**src/rtl/vga_scan_engine.sv**
```systemverilog
// vga_scan_engine: parametrised VGA raster engine.
// A prescaler produces a pixel tick every CLK_DIV clocks. A display counter
// (hx,vy) drives sync, blanking and colour registers, while a fetch counter
// (fx,fy) runs LEAD ticks ahead and issues pixel requests so the frame-buffer
// reader has LEAD ticks to return the colour.
// Optional feature: define VGA_TESTPAT_EN to add a test_mode input that
// replaces visible colour with eight vertical colour bars.
module vga_scan_engine #(
  parameter int   H_ACTIVE = 640,
  parameter int   H_FP     = 16,
  parameter int   H_SYNC   = 96,
  parameter int   H_BP     = 48,
  parameter int   V_ACTIVE = 480,
  parameter int   V_FP     = 10,
  parameter int   V_SYNC   = 2,
  parameter int   V_BP     = 33,
  parameter logic SYNC_POL = 1'b0,
  parameter int   CLK_DIV  = 2,
  parameter int   LEAD     = 4,
  parameter int   RED_W    = 3,
  parameter int   GRN_W    = 3,
  parameter int   BLU_W    = 2,
  localparam int  HT       = H_ACTIVE + H_FP + H_SYNC + H_BP,
  localparam int  VT       = V_ACTIVE + V_FP + V_SYNC + V_BP,
  localparam int  HW       = $clog2(HT),
  localparam int  VW       = $clog2(VT),
  localparam int  PW       = RED_W + GRN_W + BLU_W
) (
  input  logic             clk,
  input  logic             reset,
`ifdef VGA_TESTPAT_EN
  input  logic             test_mode,
`endif
  output logic             pix_req,
  output logic [HW-1:0]    pix_x,
  output logic [VW-1:0]    pix_y,
  input  logic [PW-1:0]    pix_data,
  output logic [RED_W-1:0] vgaRed,
  output logic [GRN_W-1:0] vgaGreen,
  output logic [BLU_W-1:0] vgaBlue,
  output logic             Hsync,
  output logic             Vsync,
  output logic             frame_start,
  output logic             active
);

  localparam int DW = (CLK_DIV > 1) ? $clog2(CLK_DIV) : 1;
  localparam logic [DW-1:0] DIV_LAST = DW'(CLK_DIV - 1);
  localparam logic [HW-1:0] H_LAST   = HW'(HT - 1);
  localparam logic [VW-1:0] V_LAST   = VW'(VT - 1);
  localparam logic [HW-1:0] F_START  = HW'(LEAD);
  // 32-bit bounds so a sync window ending exactly at HT/VT cannot wrap
  localparam logic [31:0] H_VIS  = 32'(H_ACTIVE);
  localparam logic [31:0] V_VIS  = 32'(V_ACTIVE);
  localparam logic [31:0] HS_BEG = 32'(H_ACTIVE + H_FP);
  localparam logic [31:0] HS_END = 32'(H_ACTIVE + H_FP + H_SYNC);
  localparam logic [31:0] VS_BEG = 32'(V_ACTIVE + V_FP);
  localparam logic [31:0] VS_END = 32'(V_ACTIVE + V_FP + V_SYNC);

  logic [DW-1:0]    r_div;
  logic [HW-1:0]    r_hx, r_fx, r_px;
  logic [VW-1:0]    r_vy, r_fy, r_py;
  logic             r_req, r_fs, r_act, r_hs, r_vs;
  logic [RED_W-1:0] r_red;
  logic [GRN_W-1:0] r_grn;
  logic [BLU_W-1:0] r_blu;

  logic             w_tick, w_vis, w_fvis, w_hs_on, w_vs_on;
  logic [RED_W-1:0] w_red;
  logic [GRN_W-1:0] w_grn;
  logic [BLU_W-1:0] w_blu;

  assign w_tick  = (r_div == DIV_LAST);
  assign w_vis   = (32'(r_hx) < H_VIS) && (32'(r_vy) < V_VIS);
  assign w_fvis  = (32'(r_fx) < H_VIS) && (32'(r_fy) < V_VIS);
  assign w_hs_on = (32'(r_hx) >= HS_BEG) && (32'(r_hx) < HS_END);
  assign w_vs_on = (32'(r_vy) >= VS_BEG) && (32'(r_vy) < VS_END);

`ifdef VGA_TESTPAT_EN
  logic [2:0] w_bar;
  // Bar index is hx[8:6]; shift-then-resize keeps narrow hx widths legal
  assign w_bar = 3'(r_hx >> 6);
`endif

  // Colour source: frame-buffer data, or colour bars in test mode
  always_comb begin
    w_red = pix_data[PW-1 -: RED_W];
    w_grn = pix_data[GRN_W+BLU_W-1 -: GRN_W];
    w_blu = pix_data[BLU_W-1:0];
`ifdef VGA_TESTPAT_EN
    if (test_mode) begin
      w_red = {RED_W{w_bar[2]}};
      w_grn = {GRN_W{w_bar[1]}};
      w_blu = {BLU_W{w_bar[0]}};
    end
`endif
  end

  // Pixel-tick prescaler: tick on the last count of each CLK_DIV period
  always_ff @(posedge clk) begin
    if (reset || w_tick) r_div <= '0;
    else                 r_div <= r_div + 1'b1;
  end

  // Display position counter
  always_ff @(posedge clk) begin
    if (reset) begin
      r_hx <= '0;
      r_vy <= '0;
    end else if (w_tick) begin
      if (r_hx == H_LAST) begin
        r_hx <= '0;
        r_vy <= (r_vy == V_LAST) ? '0 : r_vy + 1'b1;
      end else begin
        r_hx <= r_hx + 1'b1;
      end
    end
  end

  // Fetch position counter, starting LEAD ticks ahead of the display counter
  always_ff @(posedge clk) begin
    if (reset) begin
      r_fx <= F_START;
      r_fy <= '0;
    end else if (w_tick) begin
      if (r_fx == H_LAST) begin
        r_fx <= '0;
        r_fy <= (r_fy == V_LAST) ? '0 : r_fy + 1'b1;
      end else begin
        r_fx <= r_fx + 1'b1;
      end
    end
  end

  // Pixel request: one-clock pulse, coordinates held until the next request
  always_ff @(posedge clk) begin
    if (reset) begin
      r_req <= 1'b0;
      r_px  <= '0;
      r_py  <= '0;
    end else begin
      r_req <= w_tick & w_fvis;
      if (w_tick && w_fvis) begin
        r_px <= r_fx;
        r_py <= r_fy;
      end
    end
  end

  // Registered video outputs for the current display position
  always_ff @(posedge clk) begin
    if (reset) begin
      r_red <= '0;
      r_grn <= '0;
      r_blu <= '0;
      r_act <= 1'b0;
      r_fs  <= 1'b0;
      r_hs  <= ~SYNC_POL;
      r_vs  <= ~SYNC_POL;
    end else if (w_tick) begin
      r_red <= w_vis ? w_red : '0;
      r_grn <= w_vis ? w_grn : '0;
      r_blu <= w_vis ? w_blu : '0;
      r_act <= w_vis;
      r_fs  <= (r_hx == '0) && (r_vy == '0);
      r_hs  <= w_hs_on ? SYNC_POL : ~SYNC_POL;
      r_vs  <= w_vs_on ? SYNC_POL : ~SYNC_POL;
    end else begin
      r_fs  <= 1'b0;
    end
  end

  assign pix_req     = r_req;
  assign pix_x       = r_px;
  assign pix_y       = r_py;
  assign vgaRed      = r_red;
  assign vgaGreen    = r_grn;
  assign vgaBlue     = r_blu;
  assign Hsync       = r_hs;
  assign Vsync       = r_vs;
  assign frame_start = r_fs;
  assign active      = r_act;

endmodule

```
**config.mk**
```make
export PLATFORM = asap7
export DESIGN_NAME = vga_scan_engine
export DESIGN_NICKNAME = d
export VERILOG_FILES = /design/src/rtl/vga_scan_engine.sv
export SDC_FILE = /design/constraint.sdc
export NUM_CORES = 1
export LEC_CHECK = 0
export ABC_AREA = 1
export BUFFER_PORTS_ARGS = -buffer_cell BUFx2_ASAP7_75t_R
export CORE_ASPECT_RATIO = 0.6
export CORE_MARGIN = 1.2
export CORE_UTILIZATION = 61
export CORNER = TC
export CTS_BUF_LIST = BUFx4_ASAP7_75t_R
export DETAILED_ROUTE_END_ITERATION = 10
export PLACE_DENSITY = 0.87
export SETUP_SLACK_MARGIN = 10.0
export SLEW_MARGIN = 0
export SYNTH_ARGS = -nofsm -noshare
export SYNTH_HDL_FRONTEND = slang
export SYNTH_SLANG_ARGS = --single-unit
```
**constraint.sdc**
```tcl
# times in ps, capacitances in fF
create_clock -name clk -period 275 [get_ports clk]
set_input_delay 27.5 -clock clk [delete_from_list [all_inputs] [get_ports clk]]
set_output_delay 27.5 -clock clk [all_outputs]
set_load 2 [all_outputs]
```
==> results of run 1 <==
## worst register-to-register path, stage delays in order (launching register included)
cell,delay [ps]
DFFHQNx1,74
INVx3,27
NAND2x1,20
NOR2x1,22
NAND2x1,12
OR3x1,64
OAI22x1,25
## cell usage after synthesis (all sizes together), types with 7 or more instances
library cell,number,share of area (%)
AO21,15,2.2
OR3,7,1.0
AOI21,37,7.1
NOR2,53,8.8
OAI21,34,6.5
NAND3,24,6.5
OA21,8,1.3
BUF,19,3.8
DFFHQN,74,35
AND3,22,3.6
INV,93,7.0
AND2,7,1.1
XOR2,7,1.8
OAI22,10,2.4
NAND2,47,6.9
## cell type report
type | instances | area share [%]
clock buffers | 9 | 1.36
clock inverters | 7 | 0.821
inverters | 93 | 6.35
multi-input cells | 290 | 48.4
flip-flops and latches | 74 | 32.0
well taps | 56 | 2.42
repair buffers | 75 | 8.62
## cells in the final DEF (no fill, tap or decap), types with 9 or more instances in the layout
master	n
BUFx3	14
NAND3x1	23
DFFHQNx1	74
OAI21x1	34
INVx1	83
OAI22x1	10
BUFx2	59
AO21x1	15
NOR2x1	41
AOI21x1	37
AND3x1	19
NAND2x1	45
NOR2x2	12
BUFx4	9
INVx2	10
## power groups by stage
stage,sequential (W),clock [W],combinational (W)
floorplan,0.000341,0,0.0000474
global placement,0.000342,0,0.0000526
detailed placement,0.000342,0,0.0000530
CTS,0.000329,0.000193,0.0000572
global route,0.000329,0.000202,0.0000601
finish,0.000329,0.000191,0.0000573
## kinds of logic (layout without fill, tap and decap cells)
group / count (synthesis) / in the layout
DFF: 74 / 74
and+or+nand+nor: 174 / 174
xor gates and xnor gates: 7 / 7
buffers and inverters: 112 / 184
AOI/OAI and AO/OA: 109 / 109
## worst max path at each step
stage / from / to / cells after the start
global route: r_div / vgaGreen[0] / 6
floorplan: r_hx[2] / r_vy[4] / 7
global placement: r_div / vgaRed[1] / 6
finish: r_div / vgaBlue[0] / 6
detailed placement: r_div / vgaGreen[2] / 6
CTS: r_div / vgaBlue[0] / 6
## through the flow
stage	power, W	cells	setup slack [ps]	utilization (%)	cell area, um^2
CTS	0.000579	604	19.0	69.4	67.5
global placement	0.000395	571	29.2	66.6	64.7
finish	0.000577	604	17.2	69.4	67.5
floorplan	0.000388	476	41.1	-	60.9
global route	0.000591	604	11.1	69.4	67.5
detailed placement	0.000395	571	23.8	66.6	64.7
## layer usage
layer	part of all wire [%]	global-route usage [%]	wire, um	vias to the layer above
M1	-	-	-	1647
M2	42	21.4	440	2177
M3	44	15.9	460	245
M4	11	3.30	120	33
M5	2.6	2.24	27	0
M6	0	0	0	0
M7	0	0	0	-
## state kept, by name (all words and copies together) (netlist names), 2 cells and up
register and flops:
pix_x 10, pix_y 10, r_fx 10, r_fy 10
r_hx 10, r_vy 10, vgaBlue 2, vgaGreen 3
vgaRed 3
## timing repair
action | 4_1_cts | 5_1_grt
hold endpoints to repair | 9 | 0
setup buffers | 0 | 0
hold buffers | 17 | 0
==> results by group, run 1 <==
GRT
  • Total GRT Usage: 8.78%
  • Vias in the first global route: about 3.8k
  • GRT overflow: 0
  • Largest net degree at the start of global routing: 44
  • First-pass GRT wire length: between 1500 and 2000 um

Cells and area
  • Area growth, synth to finish: 10.8%
  • Area occupied by multi-input gates: 32.7 um^2
  • Share of cells above drive strength 1: 26.6%
  • Layout Nets: 553
  • Fillers: 465
  • Register Area: 21.6 um^2
  • Antenna cells: 0

Power
  • Power density cells: 8550 nW/um^2
  • Internal Pwr Total: approximately 0.00042 W
  • Net Sw Frac: 27.9%
  • Sequential cell fraction of total power: a little under three fifths
  • Sw power: 0.000161 W
  • Leakage: 59.5 nW
  • Max IR drop VDD: 3.32 mV
  • Clock Power Share: 33.1%
  • Comb pwr share: 9.9%

STA
  • Crit share post-route: 93.7%
  • Slew Limit Headroom: 66.9%
  • Final setup TNS: 0 ps
  • Fmax: 3880 MHz
  • Final hold violation count: 0
  • Skew final: between 3 and 4 ps
  • Final Max Tran Viols: 0
  • Slew @ Worst Pin: 106 ps
  • Final setup violation count: 0
  • Period minus WS final: 258 ps
  • Unrepaired setup endpoints after global routing: no
  • Worst hold margin: 11.9 ps

Detailed routing
  • Vias/cell: 6.79
  • ANT nets after route: 0
  • Total number of vias: 4102
  • Final WL: 1050 um
  • Drt drc: 0
  • DR WL/cell: ~1.7 um
  • Pre-antenna DRT Iters: 4
  • Initial DRC Count: between 80 and 90

Yosys
  • Library cells used by synthesis: 37
  • Fraction of registers with async set/reset: 0%
  • Mapped cell area: about 61 um^2
  • Compound-Gate Fraction of Synth Area: 20.8%
  • Most common flop cell mapped by yosys: DFFHQNx1
  • Syn_area_per_cell: 0.128 um^2
  • Register bit total from synthesis: between 70 and 80
  • Largest family of logic cells by synthesized area: simple AND/OR/NAND/NOR gates
  • Xor-xnor portion of the synthesized cell area: ~1.8%
  • Synthesized netlist cell count: 476
  • Post-synthesis adder-cell area fraction: 0%
  • Ys Warns: 1
  • Sequential-to-total area share from yosys stat: 35.4%
  • Syn nets: 486
  • Simple-Gate Fraction of Synth Area: 31.0%

CTS
  • Reg clk slew, reported paths: 25 ps
  • CTS resizes: 0
  • Root Driver: BUFx4
  • Total clock sinks: 74
  • TritonCTS clock tree: built
  • Longest Clk Path Bufs: 2
  • CTS H-Tree Depth: 3
  • Worst-Skew Late Latency: 64 ps
  • CTS buffer count: 9

Worst setup path
  • Crit-path slowest cell: DFFHQNx1
  • Reg-to-reg critical path endpoint: vgaBlue[0]
  • Worst-path cell chain: INVx3 -> NAND2x1 -> NOR2x1 -> NAND2x1 -> OR3x1 -> OAI22x1
  • Nature of the critical path startpoint: flip-flop
  • Critical path class: flip-flop to flip-flop
  • Worst reg-to-reg setup slack: 17 ps
  • R2R depth: 6
  • Most frequent CP cell: NAND2x1
  • CP delay by family, top: simple AND/OR/NAND/NOR gates
  • CP Data Required Time: 324 ps
  • Critical Path AT: between 300 and 400 ps
  • Critical path buffers and inverters: 1
  • Reg-to-reg critical path startpoint: r_div
  • Max incr delay on CP: 74 ps
  • CP max FO: 9
  • Crit. End Element: flip-flop

Hold path
  • Hold wc startpoint: pix_data[7]
  • Worst min-delay path class: input pin to flip-flop
  • Hold Path End: vgaRed[2]
  • Hold path cells: 5

Placed design
  • GP Congestion: approximately 0.59
  • HPWL after detailed placement: 798 um
  • Buffers on Ports: 42

Outcome
  • Status: complete, no violations

Floorplanning
  • Die ar.: 155 um^2
  • Die Width: 15.3 um
  • Starting Density: between 60% and 70%
  • Io pins: 43
  • Rows: 28
  • Die Ht: 10.1 um
  • Core area: 97.2 um^2

Job
  • Max-Cap Viols: 0
No activity file was read; power rests on OpenSTA's default activity.
==> inputs of run 2 (changes only) <==
- ABC_AREA: 1 -> 0
- CORE_UTILIZATION: 61 -> 60
- GPL_ROUTABILITY_DRIVEN: unset -> 0
==> results by group, run 2 <==
Outcome
  • Status: complete, no violations

GRT
  • Vias in the first global route: 3211
  • GRT overflow: 0
  • First-pass GRT wire length: 1550 um
  • Largest net degree at the start of global routing: 45
  • Total GRT Usage: around a tenth

Yosys
  • Synth area leader: DFFHQNx1
  • Sequential-to-total area share from yosys stat: 45.6%
  • Syn_area_per_cell: 0.131 um^2
  • Most common flop cell mapped by yosys: DFFHQNx1
  • Ys Warns: 1
  • Mapped cell area: 47.3 um^2
  • Main area contributors after synthesis: DFFHQNx1, INVx1, OA211x2
  • Library cells used by synthesis: 25
  • Yosys top cell area share: 45.6%
  • Synthesized netlist cell count: 360
  • Fraction of registers with async set/reset: 0%
  • Register bit total from synthesis: 74
  • Syn nets: 370
  • Most instantiated cells after synthesis: DFFHQNx1, INVx1, AND3x1
  • Count leader, synth: DFFHQNx1

CTS
  • Root Driver: BUFx4
  • CTS H-Tree Depth: 3
  • Total clock sinks: 74
  • Worst-Skew Late Latency: 64 ps
  • Reg clk slew, reported paths: 25 ps
  • Longest Clk Path Bufs: 2
  • TritonCTS clock tree: built
  • CTS buffer count: 9

Worst setup path
  • Reg-to-reg critical path startpoint: r_div
  • Nature of the critical path startpoint: flip-flop
  • Most frequent CP cell: OR5x1
  • Worst-path cell chain: OR5x1 -> OR2x6 -> OR5x1 -> XOR2x2 -> AND2x2
  • Reg-to-reg critical path endpoint: r_vy[6]
  • Worst Setup SP: r_div
  • Crit-path slowest cell: DFFHQNx1
  • Crit. End Element: flip-flop
  • Worst reg-to-reg setup slack: between 7 and 8 ps
  • Critical Path AT: 318 ps
  • Critical path buffers and inverters: 0
  • Critical path class: flip-flop to flip-flop
  • CP Data Required Time: 326 ps
  • CP max FO: 8
  • Max incr delay on CP: 65 ps
  • R2R depth: 5
  • CP delay by family, top: simple AND/OR/NAND/NOR gates

Detailed routing
  • DR WL/cell: 1.96 um
  • Vias/cell: 7.26
  • ANT nets after route: 0
  • Pre-antenna DRT Iters: 3
  • Total number of vias: 3740
  • Drt drc: 0
  • Initial DRC Count: 121
  • Final WL: 1010 um

Cells and area
  • Area occupied by multi-input gates: 21.9 um^2
  • Fin util: 78.3%
  • Area growth, synth to finish: 22.2%
  • Antenna cells: 0
  • Register Area: 21.6 um^2
  • Commonest cells after routing, fill and taps aside: DFFHQNx1, BUFx2, INVx1
  • Most common cell after layout, fill and taps aside: DFFHQNx1
  • Layout Nets: approximately 470
  • Fillers: ~320
  • Share of cells above drive strength 1: 41.1%

Floorplanning
  • Starting Density: 64.1%
  • Die Ht: 9.28 um
  • Die ar.: about 130 um^2
  • Io pins: 43
  • Rows: 24
  • Core area: 73.8 um^2
  • Die Width: 13.9 um

Placed design
  • Buffers on Ports: 42
  • HPWL after detailed placement: roughly 690 um

STA
  • Final hold violation count: 0
  • Slew @ Worst Pin: 76.4 ps
  • Unrepaired setup endpoints after global routing: yes
  • Period minus WS final: 267 ps
  • Fmax: between 3000 and 4000 MHz
  • Final setup violation count: 0
  • Slew Limit Headroom: 76.1%
  • Skew final: a little under 5 ps
  • Crit share post-route: 97.1%
  • Final Max Tran Viols: 0
  • Worst hold margin: 10.3 ps

Power
  • Comb pwr share: 11.3%
  • Net Sw Frac: between 20% and 30%
  • Internal Pwr Total: 0.000435 W
  • Max IR drop VDD: 2.92 mV
  • Total power: 0.000585 W
  • Power density cells: 10100 nW/um^2
  • Clock Power Share: 31.7%
  • Sequential cell fraction of total power: 57.0%
  • Sw power: 0.000150 W
  • Leakage: between 50 and 60 nW

Hold path
  • Hold path cells: 3
  • Worst min-delay path class: input pin to flip-flop
  • Hold Path End: r_fx[2]
  • Hold wc startpoint: reset

Job
  • Max-Cap Viols: 0
[run 2: logic make-up (layout without fill, tap and decap cells)]
family | count (synthesis) | in the layout | synth area share [%]
compound gates | 67 | 67 | 15.5
simple gates | 125 | 125 | 24.3
buf+inv | 77 | 184 | 8.84
flops | 74 | 74 | 45.6
xor+xnor | 17 | 17 | 5.76
[run 2: routing by layer]
layer / wire [um] / GRT usage (%) / up-vias
M1: - / - / 1427
M2: 384 / 23.1 / 1963
M3: 469 / 16.5 / 318
M4: 133 / 3.30 / 32
M5: 24 / 2.64 / 0
M6: 0 / 0 / 0
M7: 0 / 0 / -
[run 2: timing repair]
action | 4_1_cts | 5_1_grt
pin swaps | 2 | 11
resized for setup | 3 | 5
setup endpoints to repair | 6 | 20
hold buffers | 18 | 0
setup buffers | 2 | 7
endpoints found under the hold margin | 11 | 0
[run 2: stage by stage]
stage	cells	worst slack, ps	instance area [um^2]	TNS [ps]
floorplan	360	-16.5	47.4	-66.5
global placement	472	-1.26	53.8	-1.26
detailed placement	472	-4.58	53.8	-5.66
CTS	508	7.97	56.9	0
global route	515	1.20	57.8	0
finish	515	7.99	57.8	0
[run 2: cell type report]
type | count | area share [%]
repair buffers | 111 | 15.6
clock buffers | 10 | 1.77
flip-flops and latches | 74 | 37.3
multi-input cells | 209 | 37.9
inverters | 57 | 4.31
well taps | 48 | 2.42
clock inverters | 6 | 0.706
[run 2: power by group through the flow]
stage               registers [W]  clock network [W]   logic, W
global placement         0.000346                  0  0.0000594
global route             0.000334           0.000194  0.0000693
detailed placement       0.000347                  0  0.0000601
CTS                      0.000333           0.000185  0.0000645
finish                   0.000333           0.000185  0.0000660
floorplan                0.000347                  0  0.0000415
[run 2: worst max-delay path by stage]
stage	to	slack, ps	depth (start not counted)
floorplan	r_fy[6]	-17	7
global placement	r_vy[3]	-1	5
global route	pix_y[7]	1	6
CTS	r_vy[3]	8	5
finish	r_vy[6]	8	5
detailed placement	r_vy[3]	-5	5
[run 2: tightest hold or removal path, cell delays in order]
cell and delay (ps):
BUFx2 15, BUFx2 25, AO21x1 21
